--- src/rtl/sd_pkg.sv ---
// Shared definitions for the SD bus sequencer: FSM encodings, default idle-clock
// counts and client identifiers.
package sd_pkg;

    localparam logic [2:0] S_POWERUP    = 3'd0;
    localparam logic [2:0] S_INIT_START = 3'd1;
    localparam logic [2:0] S_INIT_RUN   = 3'd2;
    localparam logic [2:0] S_IDLE       = 3'd3;
    localparam logic [2:0] S_GRANT_WR   = 3'd4;
    localparam logic [2:0] S_GRANT_RD   = 3'd5;
    localparam logic [2:0] S_GAP        = 3'd6;
    localparam logic [2:0] S_ERROR      = 3'd7;

    localparam int POWERUP_CLKS_DEF = 80;
    localparam int GAP_CLKS_DEF     = 8;

    typedef enum logic [1:0] {
        CLIENT_INIT = 2'd0,
        CLIENT_WR   = 2'd1,
        CLIENT_RD   = 2'd2
    } client_e;

    // States in which a client owns CS and MOSI.
    function automatic logic is_bus_state(input logic [2:0] s);
        return (s == S_INIT_RUN) || (s == S_GRANT_WR) || (s == S_GRANT_RD);
    endfunction

endpackage

--- src/rtl/sd_idle_clock_counter.sv ---
// Loadable saturating down-counter with a done flag (count == 0); used for the
// power-up clocks, the inter-transaction gap and the optional watchdog.
module sd_idle_clock_counter #(
    parameter int           W       = 8,
    parameter logic [W-1:0] RST_VAL = '0
) (
    input  logic         i_s_clk,
    input  logic         i_reset,
    input  logic         i_load,
    input  logic [W-1:0] i_load_val,
    input  logic         i_en,
    output logic         o_done
);

    logic [W-1:0] r_count;

    always_ff @(posedge i_s_clk or posedge i_reset) begin
        if (i_reset) begin
            r_count <= RST_VAL;
        end else if (i_load) begin
            r_count <= i_load_val;
        end else if (i_en && (r_count != '0)) begin
            r_count <= r_count - W'(1);
        end
    end

    assign o_done = (r_count == '0);

endmodule

--- src/rtl/sd_bus_sequencer.sv ---
// Owns the SD card SPI link: power-up clocks, init hand-off, then fair WR/RD
// arbitration with idle gaps. Optional per-grant watchdog: SD_SEQ_TIMEOUT_EN.
module sd_bus_sequencer
    import sd_pkg::*;
#(
    parameter int POWERUP_CLKS = POWERUP_CLKS_DEF,
    parameter int GAP_CLKS     = GAP_CLKS_DEF
`ifdef SD_SEQ_TIMEOUT_EN
    ,
    parameter int TIMEOUT_CYCLES = 1048576
`endif
) (
    input  logic       i_s_clk,
    input  logic       i_reset,
    input  logic       i_init_busy,
    input  logic       i_init_ok,
    input  logic       i_init_mosi,
    output logic       o_init_start,
    input  logic       i_wr_req,
    input  logic       i_wr_busy,
    input  logic       i_wr_mosi,
    output logic       o_wr_start,
    input  logic       i_rd_req,
    input  logic       i_rd_busy,
    input  logic       i_rd_mosi,
    output logic       o_rd_start,
    output logic       o_mosi,
    output logic       o_cs_n,
    output logic       o_ready,
    output logic       o_error,
    output logic [2:0] o_3_state
);

    localparam int PU_W  = $clog2(POWERUP_CLKS + 1);
    localparam int GAP_W = $clog2(GAP_CLKS + 1);

    logic [2:0] r_state;
    logic [2:0] w_state_nxt;
    logic       r_arm;
    logic       r_init_done;
    client_e    r_last;

    logic       w_pu_done;
    logic       w_gap_done;
    logic       w_gap_load;
    logic       w_run_entry;
    logic       w_busy;
    logic       w_mosi_sel;
    logic       w_grant_wr;
    logic       w_timeout;

    // Only the owning client's busy/mosi are ever looked at.
    always_comb begin
        w_busy     = 1'b0;
        w_mosi_sel = 1'b1;
        case (r_state)
            S_INIT_RUN: begin
                w_busy     = i_init_busy;
                w_mosi_sel = i_init_mosi;
            end
            S_GRANT_WR: begin
                w_busy     = i_wr_busy;
                w_mosi_sel = i_wr_mosi;
            end
            S_GRANT_RD: begin
                w_busy     = i_rd_busy;
                w_mosi_sel = i_rd_mosi;
            end
            default: ;
        endcase
    end

    assign w_grant_wr = i_wr_req && (!i_rd_req || (r_last == CLIENT_RD));

    always_comb begin
        w_state_nxt = r_state;
        case (r_state)
            S_POWERUP:    if (w_pu_done) w_state_nxt = S_INIT_START;
            S_INIT_START: w_state_nxt = S_INIT_RUN;
            S_INIT_RUN:   if (!r_arm && !w_busy) w_state_nxt = i_init_ok ? S_GAP : S_ERROR;
            S_IDLE:       if (i_wr_req || i_rd_req) w_state_nxt = w_grant_wr ? S_GRANT_WR : S_GRANT_RD;
            S_GRANT_WR,
            S_GRANT_RD:   if (!r_arm && !w_busy) w_state_nxt = S_GAP;
            S_GAP:        if (w_gap_done) w_state_nxt = S_IDLE;
            default:      w_state_nxt = S_ERROR;
        endcase
        if (is_bus_state(r_state) && w_timeout) begin
            w_state_nxt = S_ERROR;
        end
    end

    assign w_run_entry = is_bus_state(w_state_nxt) && !is_bus_state(r_state);
    assign w_gap_load  = (w_state_nxt == S_GAP) && (r_state != S_GAP);

    always_ff @(posedge i_s_clk or posedge i_reset) begin
        if (i_reset) begin
            r_state     <= S_POWERUP;
            r_arm       <= 1'b0;
            r_init_done <= 1'b0;
            r_last      <= CLIENT_RD;
        end else begin
            r_state <= w_state_nxt;
            // Arm flag marks the first owned cycle, where busy is not yet meaningful.
            r_arm   <= w_run_entry;
            if ((r_state == S_INIT_RUN) && (w_state_nxt == S_GAP)) begin
                r_init_done <= 1'b1;
            end
            if ((r_state == S_IDLE) && (w_state_nxt == S_GRANT_WR)) begin
                r_last <= CLIENT_WR;
            end else if ((r_state == S_IDLE) && (w_state_nxt == S_GRANT_RD)) begin
                r_last <= CLIENT_RD;
            end
        end
    end

    sd_idle_clock_counter #(
        .W       (PU_W),
        .RST_VAL (PU_W'(POWERUP_CLKS - 1))
    ) u_powerup (
        .i_s_clk    (i_s_clk),
        .i_reset    (i_reset),
        .i_load     (1'b0),
        .i_load_val ('0),
        .i_en       (r_state == S_POWERUP),
        .o_done     (w_pu_done)
    );

    sd_idle_clock_counter #(
        .W       (GAP_W),
        .RST_VAL ('0)
    ) u_gap (
        .i_s_clk    (i_s_clk),
        .i_reset    (i_reset),
        .i_load     (w_gap_load),
        .i_load_val (GAP_W'(GAP_CLKS - 1)),
        .i_en       (r_state == S_GAP),
        .o_done     (w_gap_done)
    );

`ifdef SD_SEQ_TIMEOUT_EN
    localparam int WD_W = 21;

    sd_idle_clock_counter #(
        .W       (WD_W),
        .RST_VAL ('0)
    ) u_watchdog (
        .i_s_clk    (i_s_clk),
        .i_reset    (i_reset),
        .i_load     (w_run_entry),
        .i_load_val (WD_W'(TIMEOUT_CYCLES - 1)),
        .i_en       (is_bus_state(r_state)),
        .o_done     (w_timeout)
    );
`else
    assign w_timeout = 1'b0;
`endif

    assign o_cs_n       = !is_bus_state(r_state);
    assign o_mosi       = w_mosi_sel;
    assign o_init_start = (r_state == S_INIT_START);
    assign o_wr_start   = (r_state == S_GRANT_WR) && r_arm;
    assign o_rd_start   = (r_state == S_GRANT_RD) && r_arm;
    assign o_ready      = (r_state == S_IDLE) && r_init_done;
    assign o_error      = (r_state == S_ERROR);
    assign o_3_state    = r_state;

endmodule

--- config.mk ---
export PLATFORM = asap7
export DESIGN_NAME = sd_bus_sequencer
export DESIGN_NICKNAME = d
export VERILOG_FILES = /design/src/rtl/sd_pkg.sv /design/src/rtl/sd_idle_clock_counter.sv /design/src/rtl/sd_bus_sequencer.sv
export SDC_FILE = /design/constraint.sdc
export NUM_CORES = 1
export LEC_CHECK = 0
export BUFFER_PORTS_ARGS = -buffer_cell BUFx2_ASAP7_75t_R
export CAP_MARGIN = 20
export CORE_MARGIN = 2
export CORE_UTILIZATION = 55
export CORNER = BC
export DETAILED_ROUTE_END_ITERATION = 12
export PLACE_DENSITY = 0.8
export SLEW_MARGIN = 20
export SYNTH_ARGS = -nofsm -noshare
export SYNTH_HDL_FRONTEND = slang
export SYNTH_SLANG_ARGS = --single-unit
--- constraint.sdc ---
# times in ps, capacitances in fF
create_clock -name i_s_clk -period 230 [get_ports i_s_clk]
set_input_delay 23 -clock i_s_clk [delete_from_list [all_inputs] [get_ports i_s_clk]]
set_output_delay 23 -clock i_s_clk [all_outputs]
set_load 5 [all_outputs]
==> results.toml, run 1 <==
[run_status]
status = "complete, no violations"

[floorplanning]
chipHeight_um = 9.32
dieArea_um2 = 86.8
core_um2 = 26.9
start_util_pct = 57.9
rows = 19
die_x_um = 9.32
ioPinCount = 21

[global_routing]
grt_pass1_wl_um = 465
track_usage_pct = 4.06
grt_pass1_vias = 1056
grt_overflow = 0
grt_max_degree = 19

[timing]
fin_skew_ps = 2.80
rsz0062_at_grt = "no"
hold_viol = 0
max_slew.worst_pin.slew_ps = 125
max_freq_mhz = 4790
slew_viol_final = 0
finalWorstSetupSlack_ps = 21.2
timing.final.crit_share_pct = 90.8
fin_setup_tns_ps = 0
finalSetupViolCount = 0
hold_ws_ps = 15.5
finalWorstPathRequiredPeriod_ps = 209
slew-limit-headroom_pct = 60.8

[critical_path]
timing.rr.end = "u_gap.r_count[2]"
path_max_fanout = 8
arrival_ps = 186
criticalPathCategory = "flop to output pin"
endpoint_kind = "output pin"
cp-start-kind = "flop"
r2r_start = "o_3_state[1]"
r2r_slack_ps = 22
startpoint = "o_3_state[0]"
worst-endpoint-required_ps = 207
r2r_cells = 6

[hold_path]
min_path_type = "input pin to async pin"

[placement]
dp_hpwl_um = 238
portBuffers = 20
place_congestion = 0.493
placed_cells = 188
dpl-instance-area_um2 = 18.7
dp_slack_ps = 29.1

[route]
drc = 0
vias_per_cell = 5.90
wire_per_inst_um = 1.51
drtAntennaViolNets = 0
drt-initial-drc-count = 34
vias = 1127
dr.pass1.iters = 3
wl_um = 288

[cts]
cts_buffer_depth = 2
numCtsBuffers = 3
cts_resized = 0
path_clk_slew_ps = 21
cts-htree-levels = 1
hold_buffers = 0
postCtsSetupRepairBufs = 0
clockRootBuffer = "BUFx2"
clk_latency_ps = 33
cts_tree = "built"
cts_sinks = 18

[synthesis]
synth.top_cell.area_share_pct = 43.9
synth_fa_ha_area_share_pct = 0
synth_xor_xnor_area_share_pct = 5.15
syn_inst = 113
synthTopCellsByCount = "18 x DFFASRHQNx1, 13 x INVx1, 10 x AND3x1"
syn_area_um2 = 15.6
synth_comb_area_leader = "simple AND/OR/NAND/NOR gates"
synthTopCellsByArea = "DFFASRHQNx1 44%, AND3x1 5.6%, XNOR2x2 5.2%"
syn_avg_cell_area_um2 = 0.138
async_flop_share_pct = 100
synth_seq_cells = 18
ys_seq_area_share_pct = 43.9
ys_warn_count = 1
synth-simple-area-share_pct = 26.9
synth-compound-area-share_pct = 14.4
synth_cell_type_count = 28
synth.most_common_cell = "DFFASRHQNx1"
synth_top_flop_cell = "DFFASRHQNx1"
synth_top_area_cell = "DFFASRHQNx1"

[layout]
layout.cells.non_filler = 191
final_util_pct = 70.3
fin_area_um2 = 18.9
final_net_count = 166
drive_above_1_share_pct = 37.9
syn_to_final_growth_pct = 21.4
diodes = 0

[power]
p_comb_share_pct = 59.3
seqPwrFrac_pct = 31.4
power.total_mw = 0.551
switchingPower_mw = 0.242
internal-power_mw = 0.309
powerDensity_mw_per_mm2 = 29200
ir_drop_mv = 13.5
clock_power_share_pct = 9.4
p_leak_nw = 9.79
switching_share_pct = 43.9

[job]
cap_violations = 0
-- worst max-delay path by stage --
stage / to / cells after the start
after global placement: u_gap.r_count[2] / 6
final: o_mosi / 5
after global routing: o_mosi / 5
after CTS: o_mosi / 5
after detailed placement: u_gap.r_count[2] / 6
after floorplan: u_gap.r_count[2] / 7
-- layer usage --
| metal | routed length [um] | track usage, % | up-vias |
|---|---|---|---|
| M4 | 24 | 1.48 | 11 |
| M1 | - | - | 439 |
| M7 | 0 | 0 | - |
| M5 | 12 | 1.64 | 0 |
| M6 | 0 | 0 | 0 |
| M3 | 138 | 8.02 | 65 |
| M2 | 112 | 8.67 | 612 |
-- power by group through the flow --
| stage | sequential (mW) | combinational [mW] | clock (mW) |
|---|---|---|---|
| detailed placement | 0.176 | 0.326 | 0 |
| global placement | 0.175 | 0.324 | 0 |
| finish | 0.173 | 0.326 | 0.0515 |
| floorplan | 0.164 | 0.299 | 0 |
| global route | 0.175 | 0.340 | 0.0560 |
| CTS | 0.173 | 0.327 | 0.0526 |
-- registers in the layout, summed over array words and instances, names as in the netlist --
register / count
r_last: 2
o_3_state: 3
u_gap.r_count: 4
r_arm: 1
u_powerup.r_count: 7
r_init_done: 1
-- kinds of logic (layout without fill, tap and decap cells) --
group           count (synthesis)  after routing
compound gates                 21             21
xor+xnor                        5              5
buf+inv                        22             45
flops                          18             18
other cells                     1             18
simple gates                   46             46
-- layout by cell type (no fill, tap or decap) --
cell type    synthesis  layout
BUFx2                0      23
DFFASRHQNx1         18      18
TIEHIx1              1      18
INVx1               13      13
AND3x1              10      10
OR3x1                8       8
AO21x1               8       8
AND2x2               7       7
NOR2x1               6       6
XNOR2x2              5       5
OA21x2               4       4
BUFx3                0       4
INVx3                3       3
OR2x2                3       3
AND3x2               3       3
NAND2x1              3       3
AOI21x1              3       3
INVx2                2       2
OA22x2               2       2
AND4x1               2       2
OR5x1                1       1
OAI21x1              1       1
AND5x1               1       1
AOI22x1              1       1
OR3x2                1       1
AO32x1               1       1
OA211x2              1       1
OR4x1                1       1
-- final cells by class --
type	count	area, um2
tap	38	1.11
sequential	18	6.82
inverter	18	0.904
fill	166	7.99
multi-input combinational	72	7.23
tie	18	0.787
clock buffer	3	0.219
timing repair buffer	24	1.81
-- worst max-delay path, cell delays in order, from the launching register on --
cell	delay, ps
DFFASRHQNx1	60
INVx2	9
BUFx3	18
OR3x1	26
OA22x2	19
BUFx2	19
Power figures use the tool's default switching activity.
==> run 2, diff against run 1 <==
- PLACE_DENSITY: 0.8 -> 0.91
- SETUP_SLACK_MARGIN: unset -> 30.0
==> run 2 against run 1 <==
Against the previous run:
- design area increased by 4.6%
- critical path depth stayed put
- utilization grew 3.3 points
- final cell count rose by 3.1%
- register-to-register slack better by 11 ps
- largest cell class unchanged
==> results.toml, run 2 (synthesis gave the netlist of run 1 again) <==
[run_status]
status = "complete, no violations"

[critical_path]
worst-endpoint-required_ps = 260
criticalPathCategory = "flop to flop"
endpoint_kind = "flop"
arrival_ps = 226
path_max_fanout = 5
cp-start-kind = "flop"
r2r_cells = 5

[cts]
cts_tree = "built"
cts-htree-levels = 1
clk_latency_ps = 33
path_clk_slew_ps = 23
clockRootBuffer = "BUFx2"
cts_buffer_depth = 2
cts_sinks = 18
hold_buffers = 0
numCtsBuffers = 3

[route]
drt-initial-drc-count = 34
drtAntennaViolNets = 0
wl_um = 305
drc = 0
vias_per_cell = 5.91
dr.pass1.iters = 2
wire_per_inst_um = 1.55
vias = 1164

[layout]
diodes = 0
n_fill_cell = 132
largest_register_ffs = 7
final_util_pct = 73.5
regMostFlops = "u_powerup.r_count"
mostFrequentLayoutCells = "21 x BUFx2, 18 x DFFASRHQNx1, 18 x TIEHIx1"
final_common_cell = "BUFx2"
syn_to_final_growth_pct = 27.0
drive_above_1_share_pct = 40.9
final_net_count = 171

[placement]
dp_hpwl_um = 243
dp_slack_ps = 30.1
place_congestion = 0.498
portBuffers = 20

[timing]
hold_viol = 0
max_slew.worst_pin.slew_ps = 126
slew-limit-headroom_pct = 60.6
finalWorstSetupSlack_ps = 33.7
timing.final.crit_share_pct = 85.4
max_freq_mhz = 5090
fin_skew_ps = 2.52
finalWorstPathRequiredPeriod_ps = 196
finalSetupViolCount = 0
fin_setup_tns_ps = 0
rsz0062_at_grt = "yes"
slew_viol_final = 0

[floorplanning]
dieArea_um2 = 86.8
ioPinCount = 21
start_util_pct = 57.9
chipHeight_um = 9.32
core_um2 = 26.9
rows = 19
die_x_um = 9.32

[global_routing]
grt_overflow = 0
grt_max_degree = 19
grt_pass1_vias = 1062
grt_pass1_wl_um = 464
track_usage_pct = 4.04

[hold_path]
min_path_type = "input pin to async pin"

[power]
ir_drop_mv = 15.2
power.total_mw = 0.603
p_leak_nw = 10.8
powerDensity_mw_per_mm2 = 30500

[job]
cap_violations = 0
-- run 2: cell count changes in the layout (fill, tap and decap cells not counted), sizes merged --
cell	before	now
BUF	27	33
-- run 2: final timing paths --
path | slack [ps] | end | from
worst max-delay path | 34 | u_gap.r_count[2] | o_3_state[1]
worst min-delay path | 14 | u_gap.r_count[1] | i_reset
worst max register to register | 34 | u_gap.r_count[2] | o_3_state[1]
worst min register to register | 38 | u_gap.r_count[3] | u_gap.r_count[3]
max in group asynchronous | 163 | u_powerup.r_count[0] | i_reset
min in group i_s_clk | 18 | r_last[1] | i_wr_req
-- run 2: power by group --
part           switching [mW]  internal [mW]  leakage, nW
Combinational           0.188          0.175         8.52
Sequential             0.0280          0.139         2.00
Clock                  0.0359         0.0372        0.283
Total                   0.252          0.351         10.8
-- run 2: repair_timing --
item	in CTS	in global routing
pin swaps	0	5
setup endpoints to repair	3	6
resized for setup	1	6
setup buffers	1	5
-- run 2: critical path: stages (launching register included) --
cell and delay, ps:
DFFASRHQNx1 56, OR2x2 23, OR3x2 30, AO32x2 35, AND3x4 26, OA211x2 22
-- run 2: layout make-up --
cell class | instances | area [um2] | area share, %
repair buffers | 29 | 2.33 | 11.8
well taps | 38 | 1.11 | 5.61
clock buffers | 4 | 0.394 | 1.99
tie cells | 18 | 0.787 | 3.99
inverters | 18 | 0.904 | 4.58
multi-input cells | 72 | 7.41 | 37.5
flip-flops and latches | 18 | 6.82 | 34.5
-- run 2: layer usage --
layer,vias up,track usage (%),wire length [um]
M1,450,-,-
M2,624,8.50,111
M3,77,8.16,151
M4,13,1.39,28
M5,0,1.64,13
M6,0,0,0
M7,-,0,0
-- run 2: metrics by stage --
| step | cell area, um2 | hold slack, ps | std cells |
|---|---|---|---|
| after global routing | 19.8 | 15.3 | 197 |
| after CTS | 19.1 | 15.1 | 192 |
| final | 19.8 | 14.4 | 197 |
| after floorplan | 16.3 | 35.3 | 130 |
| after detailed placement | 18.6 | 38.2 | 187 |
| after global placement | 18.6 | 37.8 | 187 |
==> run 3, diff against run 2 <==
- REMOVE_ABC_BUFFERS: unset -> 1
==> run 3 against run 2 <==
Against the previous run:
- final cell count grew 3.6%
- die area did not move
- sequential share of layout area shrank 1.4 points
- power is 3.6% higher
- sequential cell count is the same
- global-route usage increased by 0.065 points
- first-iteration DRC count shrank 56%
- combinational power is 12% higher
- highest routed layer unchanged
==> results.toml, run 3 (synthesis gave the netlist of run 1 again) <==
[timing]
finalWorstSetupSlack_ps = 30.9
hold_ws_ps = 16.4
max_freq_mhz = 5020
slew_viol_final = 0
timing.final.crit_share_pct = 86.6
max_slew.worst_pin.slew_ps = 123
finalSetupViolCount = 0
rsz0062_at_grt = "yes"
slew-limit-headroom_pct = 61.5
hold_viol = 0
fin_skew_ps = 2.28
fin_setup_tns_ps = 0
finalWorstPathRequiredPeriod_ps = 199

[cts]
clockRootBuffer = "BUFx2"
numCtsBuffers = 3
cts_buffer_depth = 2
hold_buffers = 0
clk_latency_ps = 32
cts-htree-levels = 1
path_clk_slew_ps = 21
cts_tree = "built"
cts_sinks = 18

[power]
p_leak_nw = 11.9
power.total_mw = 0.625
powerDensity_mw_per_mm2 = 30400
ir_drop_mv = 16.7

[critical_path]
cpPeakStageDelay_ps = 46
worst-endpoint-required_ps = 207
crit_path_top_delay_cell = "DFFASRHQNx1"
path_max_fanout = 6
cp_common_cell = "BUFx6f"
crit_family = "buffers and inverters"
criticalPathCategory = "flop to output pin"
path_buf_inv = 4
path_cells = "BUFx3 > INVx2 > BUFx6f > OR3x1 > OA22x2 > BUFx6f"
cp-start-kind = "flop"
endpoint_kind = "output pin"
arrival_ps = 176

[placement]
place_congestion = 0.513
dp_hpwl_um = 235
dp_slack_ps = 22.2
portBuffers = 20
dpl-instance-area_um2 = 18.6

[floorplanning]
dieArea_um2 = 86.8
start_util_pct = 57.9
chipHeight_um = 9.32
core_um2 = 26.9
die_x_um = 9.32
rows = 19
ioPinCount = 21

[layout]
final_common_cell = "BUFx2"
n_fill_cell = 128
final_net_count = 179
diodes = 0
multiInputGateArea_um2 = 7.45
largest_register_ffs = 7
syn_to_final_growth_pct = 32.2
drive_above_1_share_pct = 43.4
mostFrequentLayoutCells = "21 x BUFx2, 18 x DFFASRHQNx1, 18 x TIEHIx1"
fin_area_um2 = 20.6
register_area_um2 = 6.82
regMostFlops = "u_powerup.r_count"

[global_routing]
grt_pass1_vias = 1074
grt_max_degree = 19
track_usage_pct = 4.11
grt_pass1_wl_um = 478
grt_overflow = 0

[job]
cap_violations = 0

[route]
vias_per_cell = 5.84
wl_um = 305
drt-initial-drc-count = 15
wire_per_inst_um = 1.50
drtAntennaViolNets = 0
drc = 0
vias = 1192
dr.pass1.iters = 2

[hold_path]
min_path_type = "input pin to async pin"

[run_status]
status = "complete, no violations"
## run 3: cell count changes in the layout (fill, tap and decap cells not counted), sizes merged
cell  before  now
BUF       33   40
## run 3: layout make-up
| type | count | share of cell area (%) |
|---|---|---|
| inverter | 18 | 4.46 |
| tap | 38 | 5.39 |
| multi-input combinational | 72 | 36.2 |
| sequential | 18 | 33.2 |
| tie | 18 | 3.83 |
| clock buffer | 3 | 1.06 |
| timing repair buffer | 37 | 15.9 |
## run 3: timing repair
action | in CTS | in global routing
setup endpoints to repair | 8 | 8
setup buffers | 4 | 10
gates resized for setup | 8 | 6
gates cloned | 0 | 0
hold endpoints to repair | 0 | 0
pin swaps | 2 | 10
## run 3: metal layers
metal	part of all wire, %	wire, um	vias up	GRT usage [%]
M1	-	-	465	-
M2	41	126	634	9.79
M3	46	141	85	7.88
M4	9.8	30	8	1.16
M5	2.0	6	0	1.17
M6	0	0	0	0
M7	0	0	-	0
## run 3: where the power goes
part | internal, mW | leakage, nW | switching (mW) | total [mW]
Clock | 0.0179 | 0.130 | 0.0348 | 0.0526
Combinational | 0.209 | 9.72 | 0.199 | 0.408
Sequential | 0.139 | 2.00 | 0.0250 | 0.164
Total | 0.366 | 11.9 | 0.258 | 0.625
## run 3: worst register-to-register path, delay by kind of cell, from the launching register on
family	cells	stage delay (ps)
buffers and inverters	2	26
flip-flops	1	49
AND/OR/NAND/NOR	4	93
AO/OA/AOI/OAI	1	20
## run 3: final timing paths
kind                       slack (ps)  cells after the start              endpoint             start
min in group i_s_clk               27                      4          o_3_state[1]         i_wr_busy
max in group asynchronous         165                      2             r_last[1]           i_reset
min reg2reg                        37                      1      u_gap.r_count[3]  u_gap.r_count[3]
max reg2reg                        32                      7      u_gap.r_count[2]      o_3_state[1]
max                                31                      6                o_mosi      o_3_state[0]
min                                16                      2  u_powerup.r_count[4]           i_reset
## run 3: per-stage QoR
| stage | std cells | util (%) |
|---|---|---|
| after detailed placement | 187 | 69.1 |
| final | 204 | 76.6 |
| after CTS | 194 | 72.2 |
| after floorplan | 126 | - |
| after global placement | 187 | 69.1 |
| after global routing | 204 | 76.6 |
